$ cat src/rtl/spi_frame_deframer.sv
// SPI frame deframer: synchronises an asynchronous SPI clock/data pair, hunts for a
// header, reads a channel ID and steers fixed-length payload words to per-channel strobes.
module spi_frame_deframer #(
   parameter int               SYNC_STAGES   = 2,
   parameter int               HDR_W         = 8,
   parameter logic [HDR_W-1:0] HDR_PATTERN   = 8'hFF,
   parameter int               NUM_CH        = 2,
   parameter int               CH_ID_W       = 1,
   parameter int               WORD_W        = 8,
   parameter int               PAYLOAD_WORDS = 2048,
   parameter int               TIMEOUT_CYC   = 4000
) (
   input  logic                CLK_40,
   input  logic                reset,
   input  logic                enable,
   input  logic                SPI_clk_CDC,
   input  logic                MISO_CDC,
   output logic [WORD_W-1:0]   word_data,
   output logic                word_valid,
   output logic [CH_ID_W-1:0]  word_ch,
   output logic [NUM_CH-1:0]   ch_write,
   output logic                frame_start,
   output logic                frame_done,
   output logic                frame_err,
   output logic                sync_lost,
   output logic                busy
);

   localparam int CNT_W    = $clog2(PAYLOAD_WORDS + 1);
   localparam int TO_W     = $clog2(TIMEOUT_CYC + 1);
   localparam int BITS_MAX = (WORD_W > CH_ID_W) ? WORD_W : CH_ID_W;
   localparam int BIT_W    = (BITS_MAX > 1) ? $clog2(BITS_MAX) : 1;

   localparam logic [CNT_W-1:0]   LAST_WORD     = CNT_W'(PAYLOAD_WORDS - 1);
   localparam logic [TO_W-1:0]    TO_LIMIT      = TO_W'(TIMEOUT_CYC);
   localparam logic [BIT_W-1:0]   WORD_LAST_BIT = BIT_W'(WORD_W - 1);
   localparam logic [BIT_W-1:0]   ID_LAST_BIT   = BIT_W'(CH_ID_W - 1);
   localparam logic [CH_ID_W:0]   NUM_CH_ID     = (CH_ID_W + 1)'(NUM_CH);

   localparam logic [1:0] IDLE    = 2'd0;
   localparam logic [1:0] HUNT    = 2'd1;
   localparam logic [1:0] CHID    = 2'd2;
   localparam logic [1:0] PAYLOAD = 2'd3;

   logic [SYNC_STAGES-1:0] clk_sync;
   logic [SYNC_STAGES-1:0] miso_sync;
   logic                   clk_prev;
   logic                   spi_rise;
   logic                   spi_bit;
   logic                   to_hit;
   logic [1:0]             state;
   logic [HDR_W-1:0]       hunt_sr;
   logic [HDR_W-1:0]       hunt_next;
   logic [CH_ID_W-1:0]     id_sr;
   logic [CH_ID_W-1:0]     id_next;
   logic [WORD_W-1:0]      word_sr;
   logic [WORD_W-1:0]      word_next;
   logic [BIT_W-1:0]       bit_cnt;
   logic [CNT_W-1:0]       word_cnt;
   logic [TO_W-1:0]        to_cnt;

   // Both inputs go through identical synchroniser depth so data stays aligned to the clock.
   assign spi_rise  = clk_sync[SYNC_STAGES-1] & ~clk_prev;
   assign spi_bit   = miso_sync[SYNC_STAGES-1];
   assign to_hit    = (to_cnt == TO_LIMIT) & ~spi_rise;
   assign hunt_next = HDR_W'({hunt_sr, spi_bit});
   assign id_next   = CH_ID_W'({id_sr, spi_bit});
   assign word_next = WORD_W'({word_sr, spi_bit});
   assign busy      = (state == CHID) || (state == PAYLOAD);

   // NOTE: every register here, synchroniser flops included, uses <= so all of them
   // update from the same pre-edge values regardless of statement order.
   always_ff @(posedge CLK_40) begin
      if (reset) begin
         clk_sync    <= '0;
         miso_sync   <= '0;
         clk_prev    <= 1'b0;
         state       <= IDLE;
         hunt_sr     <= '0;
         id_sr       <= '0;
         word_sr     <= '0;
         bit_cnt     <= '0;
         word_cnt    <= '0;
         to_cnt      <= '0;
         word_data   <= '0;
         word_valid  <= 1'b0;
         word_ch     <= '0;
         ch_write    <= '0;
         frame_start <= 1'b0;
         frame_done  <= 1'b0;
         frame_err   <= 1'b0;
         sync_lost   <= 1'b0;
      end else begin
         clk_sync  <= SYNC_STAGES'({clk_sync, SPI_clk_CDC});
         miso_sync <= SYNC_STAGES'({miso_sync, MISO_CDC});
         clk_prev  <= clk_sync[SYNC_STAGES-1];

         // Strobes default low so each fires for exactly one cycle.
         word_valid  <= 1'b0;
         ch_write    <= '0;
         frame_start <= 1'b0;
         frame_done  <= 1'b0;
         frame_err   <= 1'b0;
         sync_lost   <= 1'b0;

         if (spi_rise) begin
            to_cnt <= '0;
         end else if (to_cnt != TO_LIMIT) begin
            to_cnt <= to_cnt + 1'b1;
         end

         if (!enable) begin
            state   <= IDLE;
            bit_cnt <= '0;
         end else begin
            case (state)
               IDLE: begin
                  state   <= HUNT;
                  hunt_sr <= '0;
               end
               HUNT: begin
                  if (spi_rise) begin
                     hunt_sr <= hunt_next;
                     if (hunt_next == HDR_PATTERN) begin
                        state   <= CHID;
                        bit_cnt <= '0;
                        id_sr   <= '0;
                     end
                  end
               end
               CHID: begin
                  if (spi_rise) begin
                     id_sr   <= id_next;
                     bit_cnt <= bit_cnt + 1'b1;
                     if (bit_cnt == ID_LAST_BIT) begin
                        bit_cnt <= '0;
                        if ({1'b0, id_next} < NUM_CH_ID) begin
                           state       <= PAYLOAD;
                           word_ch     <= id_next;
                           frame_start <= 1'b1;
                           word_cnt    <= '0;
                        end else begin
                           state     <= HUNT;
                           hunt_sr   <= '0;
                           frame_err <= 1'b1;
                        end
                     end
                  end else if (to_hit) begin
                     state     <= HUNT;
                     hunt_sr   <= '0;
                     bit_cnt   <= '0;
                     sync_lost <= 1'b1;
                  end
               end
               PAYLOAD: begin
                  if (spi_rise) begin
                     word_sr <= word_next;
                     bit_cnt <= bit_cnt + 1'b1;
                     if (bit_cnt == WORD_LAST_BIT) begin
                        bit_cnt    <= '0;
                        word_data  <= word_next;
                        word_valid <= 1'b1;
                        ch_write   <= NUM_CH'(1) << word_ch;
                        word_cnt   <= word_cnt + 1'b1;
                        if (word_cnt == LAST_WORD) begin
                           frame_done <= 1'b1;
                           word_cnt   <= '0;
                           state      <= HUNT;
                           hunt_sr    <= '0;
                        end
                     end
                  end else if (to_hit) begin
                     state     <= HUNT;
                     hunt_sr   <= '0;
                     bit_cnt   <= '0;
                     sync_lost <= 1'b1;
                  end
               end
               default: state <= IDLE;
            endcase
         end
      end
   end

endmodule

$ cat config.mk
export PLATFORM = asap7
export DESIGN_NAME = spi_frame_deframer
export DESIGN_NICKNAME = d
export VERILOG_FILES = /design/src/rtl/spi_frame_deframer.sv
export SDC_FILE = /design/constraint.sdc
export NUM_CORES = 1
export LEC_CHECK = 0
export BUFFER_PORTS_ARGS = -buffer_cell BUFx3_ASAP7_75t_R
export CAP_MARGIN = 20
export CELL_PAD_IN_SITES_DETAIL_PLACEMENT = 1
export CELL_PAD_IN_SITES_GLOBAL_PLACEMENT = 1
export CORE_UTILIZATION = 50
export CORNER = TC
export DETAILED_ROUTE_END_ITERATION = 12
export PLACE_DENSITY_LB_ADDON = 0.1
export SYNTH_ARGS = -nofsm -noshare
export SYNTH_HDL_FRONTEND = slang
export SYNTH_SLANG_ARGS = --single-unit
$ cat constraint.sdc
# times in ps, capacitances in fF
create_clock -name CLK_40 -period 780 [get_ports CLK_40]
set_input_delay 39 -clock CLK_40 [delete_from_list [all_inputs] [get_ports CLK_40]]
set_output_delay 39 -clock CLK_40 [all_outputs]
set_load 2 [all_outputs]
==> impl_metrics.toml, run 1 <==
[global_route]
grtUsageTotal = 0.0749
grt_pass1_wl_um = 1210
grt_start_max_net_pins = 28
grt_overflow = 0
grt_pass1_vias = 2731

[die]
start_util = 0.523
chipWidth_um = 11.2
std_cell_rows = 33
die_h_um = 11.2
ioPinCount = 22
die_area_um2 = 126
core-area_um2 = 81.8

[yosys]
syn_area_um2 = 42.7
ys.warnings.count = 1
mappedNetlistNets = 327
synthFlopType = "DFFHQNx1"
syn_avg_cell_area_um2 = 0.133
ys_top_cells_by_area = "DFFHQNx1 43%, NAND2x1 6.8%, OA211x2 5.5%, AND3x1 4.9%, INVx1 3.6%"
synth_top_area_cell = "DFFHQNx1"
ys_async_sr_fraction = 0
seq_area_frac_synth = 0.430
ys_types = 33
synth_top_area_share = 0.430
netlist_instances = 322
synth_most_common_cell = "DFFHQNx1"
ys_top_cells_by_count = "63 x DFFHQNx1, 35 x INVx1, 33 x NAND2x1, 24 x AND3x1, 20 x OA211x2"
synth_seq_cells = 63

[place]
gp_congestion = 0.508
io_buffers = 20
hpwl_um = 511
place_area_um2 = 44.9

[sta]
setup_viol = 0
tns_ps = 0
period_share = 0.469
post-route-min-period_ps = 366
relSlewSlack = 0.494
worst_slew_pin_slew_ps = 162
grt_setup_unrepaired = "false"
hold_viol_final = 0
fmax_mhz = 2730
fin_worst_skew_ps = 7.04
drv_slew = 0

[finish]
antennaDiodeCount = 0
fin_area_um2 = 47.3
area_growth_pct = 10.6
nets = 348
drive_gt1_frac = 0.322

[critical_path]
cp_max_fo = 20
cp.required_ps = 832
worstPathArrival_ps = 419
start_kind = "flip-flop"
worstSetupPathType = "reg -> reg"
setup.worst_path.end_class = "flip-flop"

[routing]
vias_per_cell = 6.67
drt_iter0_drc = 85
num_vias = 2761
drt-total-wl_um = 723
wl_per_cell_um = 1.75
drt.antenna.violating_nets = 0
drc = 0
first_pass_iters = 2

[cts]
root_buffer = "BUFx2"
cts_made_buffers = 9
clockBufferDepth = 2
cts_tree = "built"
clkLatencyLatePin_ps = 66
clock-sinks = 63
cts_max_level = 3
path_clk_slew_ps = 36

[power_and_ir_drop]
p_leak_uw = 0.0439
p_per_area_nw_per_um2 = 3850
ir_drop_uv = 1200

[run]
cap_viol_max_count = 0

[status]
status = "completed"

[hold_path]
hold_path_class = "in -> reg"
sequential cells by signal, summed over array words and instances (netlist names), 2 cells and up:
name,flops
word_data,8
to_cnt,12
hunt_sr,7
bit_cnt,3
miso_sync,2
word_sr,7
clk_sync,2
word_cnt,12
state,2
ch_write,2
critical path, cell delays in order, from the launching register on:
cell,delay [ps]
DFFHQNx1,79
INVx1,33
OR5x1,89
NOR2x1,89
NAND2x1,26
OA211x2,30
report_power, final:
group / switching (uW) / total (uW) / internal, uW
sequential: 1.50 / 97.2 / 95.7
combinational: 4.88 / 8.26 / 3.36
clock: 38.7 / 76.5 / 37.8
total: 45.1 / 182 / 137
cell families after synthesis:
logic type / share of synthesized area
and+or+nand+nor: 0.313
DFF: 0.430
AOI/OAI and AO/OA: 0.165
buffers and inverters: 0.0726
xor gates and xnor gates: 0.0188
other: 0.00102
what timing repair did:
action / CTS / global route
setup endpoints to repair: 0 / 0
hold buffers: 4 / 3
resized for setup: 0 / 0
endpoints found under the hold margin: 8 / 3
setup buffers: 0 / 0
through the flow:
stage	instances	util	total power, uW	setup WS, ps	hold WS [ps]
after floorplan	322	-	108	466	41.8
after global placement	391	0.549	109	426	49.1
after detailed placement	391	0.549	109	419	50.6
after CTS	411	0.576	183	416	0.667
after global routing	414	0.578	187	402	9.14
final	414	0.578	182	414	12.7
worst paths after layout:
path / depth (start not counted) / from / endpoint / slack, ps
worst max register to register: 5 / clk_prev$_SDFF_PP0_ / word_data[3]$_SDFFE_PP0P_ / 414
worst min register to register: 1 / miso_sync[0]$_SDFF_PP0_ / miso_sync[1]$_SDFF_PP0_ / 44
worst min-delay path: 3 / reset / clk_sync[1]$_SDFF_PP0_ / 13
worst max-delay path: 5 / clk_prev$_SDFF_PP0_ / word_data[3]$_SDFFE_PP0P_ / 414
final cells by class:
type                    instances  area (um2)
fillers                       595        34.5
multi-input cells             205        21.2
flip-flops and latches         63        18.4
repair buffers                 27        2.26
well taps                      66        1.92
inverters                      36        1.59
clock buffers                  12        1.50
clock inverters                 4       0.379
tie cells                       1      0.0437
cells in the final DEF (no fill, tap or decap), types with 3 or more instances in the layout:
cell,Yosys,final
BUFx2,12,16
OR2x2,13,13
OR5x1,8,8
NAND2x1,33,33
INVx5,0,3
AO21x1,9,9
OR4x1,11,11
XOR2x2,4,4
AOI21x1,9,9
AND3x1,24,24
AND4x1,4,4
NOR3x1,4,4
NOR2x1,8,8
DFFHQNx1,63,63
OAI21x1,5,5
OA21x2,6,6
AOI211x1,4,4
OR4x2,3,3
OA211x2,20,20
OR3x1,15,15
INVx1,35,35
AND2x2,15,15
BUFx3,1,20
routing by layer:
layer / track usage / wire length (um) / vias to the layer above / part of all wire
M4: 0.0287 / 42 / 21 / 0.058
M3: 0.145 / 346 / 89 / 0.48
M1: - / - / 1149 / -
M6: 0 / 0 / 0 / 0
M5: 0.0238 / 16 / 0 / 0.022
M7: 0 / 0 / - / 0
M2: 0.169 / 317 / 1502 / 0.44
Note: power is estimated with default switching activity, not from simulation.
==> inputs of run 2 (changes only) <==
ABC_AREA = 1   (was default)
CORE_UTILIZATION = 48   (was 50)
clock period = 340 ps   (was 780 ps; I/O delays follow)
==> run 2 against run 1 <==
Combinational power grew to 5.8 times the previous value. Largest power group unchanged. Via count grew 18%. Area after synthesis grew 19%. Critical path type unchanged. Critical endpoint is now hunt_sr[1]$_SDFFE_PP0P_. Clock power grew 99%. Clock skew shrank 1.3 ps.
==> impl_metrics.toml, run 2 <==
[die]
ioPinCount = 22
start_util = 0.497
core-area_um2 = 102
std_cell_rows = 37
chipWidth_um = 12.3
die_area_um2 = 151
die_h_um = 12.3

[critical_path]
worstSetupPathType = "reg -> reg"
setup.worst_path.end_class = "flip-flop"
cp_max_fo = 7
worstPathArrival_ps = 350
cp.required_ps = 391
r2r_slack_ps = 41
start_kind = "flip-flop"

[global_route]
grt_start_max_net_pins = 17
grt_overflow = 0
grt_pass1_vias = 3423
grtUsageTotal = 0.0775
grt_pass1_wl_um = 1520

[run]
cap_viol_max_count = 0

[cts]
path_clk_slew_ps = 33
post-cts-setup-buffer-count = 0
clock-sinks = 63
cts_tree = "built"
cts_max_level = 3
root_buffer = "BUFx2"
cts_made_buffers = 9
clockBufferDepth = 2
cts_resized = 0
clkLatencyLatePin_ps = 63

[finish]
nFillCells = 777
top_regs = "to_cnt (12), word_cnt (12), word_data (8)"
nets = 465
drive_gt1_frac = 0.231
layout_commonest_cell = "INVx1"
area_growth_pct = 11.4
postLayoutCoreUtil = 0.553
antennaDiodeCount = 0
fin_area_um2 = 56.7
final_cell_mix = "68 x INVx1, 65 x NAND2x1, 63 x NOR2x1, 63 x DFFHQNx1, 27 x AOI21x1"

[power_and_ir_drop]
power.total_uw = 426
p_per_area_nw_per_um2 = 7520
p_leak_uw = 0.0500
ir_drop_uv = 2950

[sta]
hold_viol_final = 0
fin_worst_skew_ps = 5.79
tns_ps = 0
period_share = 0.879
worst_slew_pin_slew_ps = 115
fmax_mhz = 3350
relSlewSlack = 0.642
setup_viol = 0
drv_slew = 0
grt_setup_unrepaired = "false"
post-route-min-period_ps = 299

[yosys]
synth_most_common_cell = "INVx1"
synthFlopType = "DFFHQNx1"
seq_area_frac_synth = 0.361
ys_async_sr_fraction = 0
synth_seq_cells = 63
netlist_instances = 423
synthAdderAreaFrac = 0
synth_compound_area_frac = 0.191
syn_avg_cell_area_um2 = 0.120
mappedNetlistNets = 428
ys_types = 34
syn_area_um2 = 50.9
ys_top_cells_by_area = "DFFHQNx1 36%, NAND2x1 11%, NOR2x1 11%, AOI21x1 6.2%, INVx1 5.8%"
yosys.area_share.simple = 0.351
synth_comb_area_leader = "simple AND/OR/NAND/NOR gates"
synth_xor_area_frac = 0.00630
ys_top_cells_by_count = "68 x INVx1, 65 x NAND2x1, 63 x DFFHQNx1, 63 x NOR2x1, 27 x AOI21x1"
synth_top_area_share = 0.361
ys.warnings.count = 1
synth_top_area_cell = "DFFHQNx1"

[routing]
drt.antenna.violating_nets = 0
drt_iter0_drc = 52
drt-total-wl_um = 872
first_pass_iters = 3
vias_per_cell = 6.09
drc = 0
wl_per_cell_um = 1.62
num_vias = 3270

[place]
io_buffers = 20
place_area_um2 = 54.5
hpwl_um = 655
gp_congestion = 0.517

[hold_path]
hold_path_class = "in -> reg"

[status]
status = "completed"
[run 2: changes by cell type after synthesis, sizes merged, moves of 5 or more]
cell	delta
OR5	-8
OR2	-13
OR3	-10
NAND2	+34
AND3	-13
OA211	-13
OAI21	+18
NAND3	+5
OA21	+9
NOR2	+64
BUF	-6
INV	+39
AOI21	+18
OR4	-13
[run 2: final timing paths]
check,from,endpoint,cells after the start
worst min register to register,clk_sync[0]$_SDFF_PP0_,clk_sync[1]$_SDFF_PP0_,1
worst max register to register,word_cnt[0]$_SDFFE_PP0P_,hunt_sr[1]$_SDFFE_PP0P_,8
worst max-delay path,word_cnt[0]$_SDFFE_PP0P_,hunt_sr[1]$_SDFFE_PP0P_,8
worst min-delay path,enable,state[0]$_SDFFE_PP0P_,4
[run 2: timing repair]
item | in CTS | in global routing
endpoints found under the hold margin | 16 | 0
hold buffers | 10 | 0
setup endpoints to repair | 0 | 0
[run 2: power by group]
group          switching, uW  internal, uW
combinational           31.3          16.4
clock                   78.6          73.0
sequential              4.17           223
[run 2: kinds of logic after synthesis]
family	after synthesis
AO/OA/AOI/OAI	86
XOR/XNOR	2
buffers and inverters	86
flip-flops	63
other	1
AND/OR/NAND/NOR	185
[run 2: per-layer routing]
layer,GRT usage,wire length (um),vias up
M7,0,0,-
M6,0,0,0
M5,0.0283,28,0
M4,0.0218,33,28
M3,0.161,440,74
M2,0.165,369,1777
M1,-,-,1391
[run 2: stage by stage]
stage               hold slack (ps)  instances  setup WS [ps]
floorplan                      24.0        423           64.5
global placement               39.5        513           46.8
detailed placement             39.8        513           40.3
CTS                            4.88        537           40.0
global route                   3.12        537           28.1
finish                         5.79        537           41.1
[run 2: area by class of cell]
cell class	instances	area, um2	area share
clock inverter	2	0.146	0.00257
inverter	75	3.54	0.0625
timing repair buffer	37	3.15	0.0555
tie	1	0.0437	0.000771
multi-input combinational	273	27.9	0.493
clock buffer	12	1.37	0.0242
sequential	63	18.4	0.324
tap	74	2.16	0.0380
[run 2: critical path: stages, from the launching register on]
cell	delay [ps]
DFFHQNx1	73
NOR2x2	27
NAND2x2	30
NOR2x2	26
AOI21x1	30
INVx1	27
NAND2x2	34
NOR2x1	25
NOR2x2	13
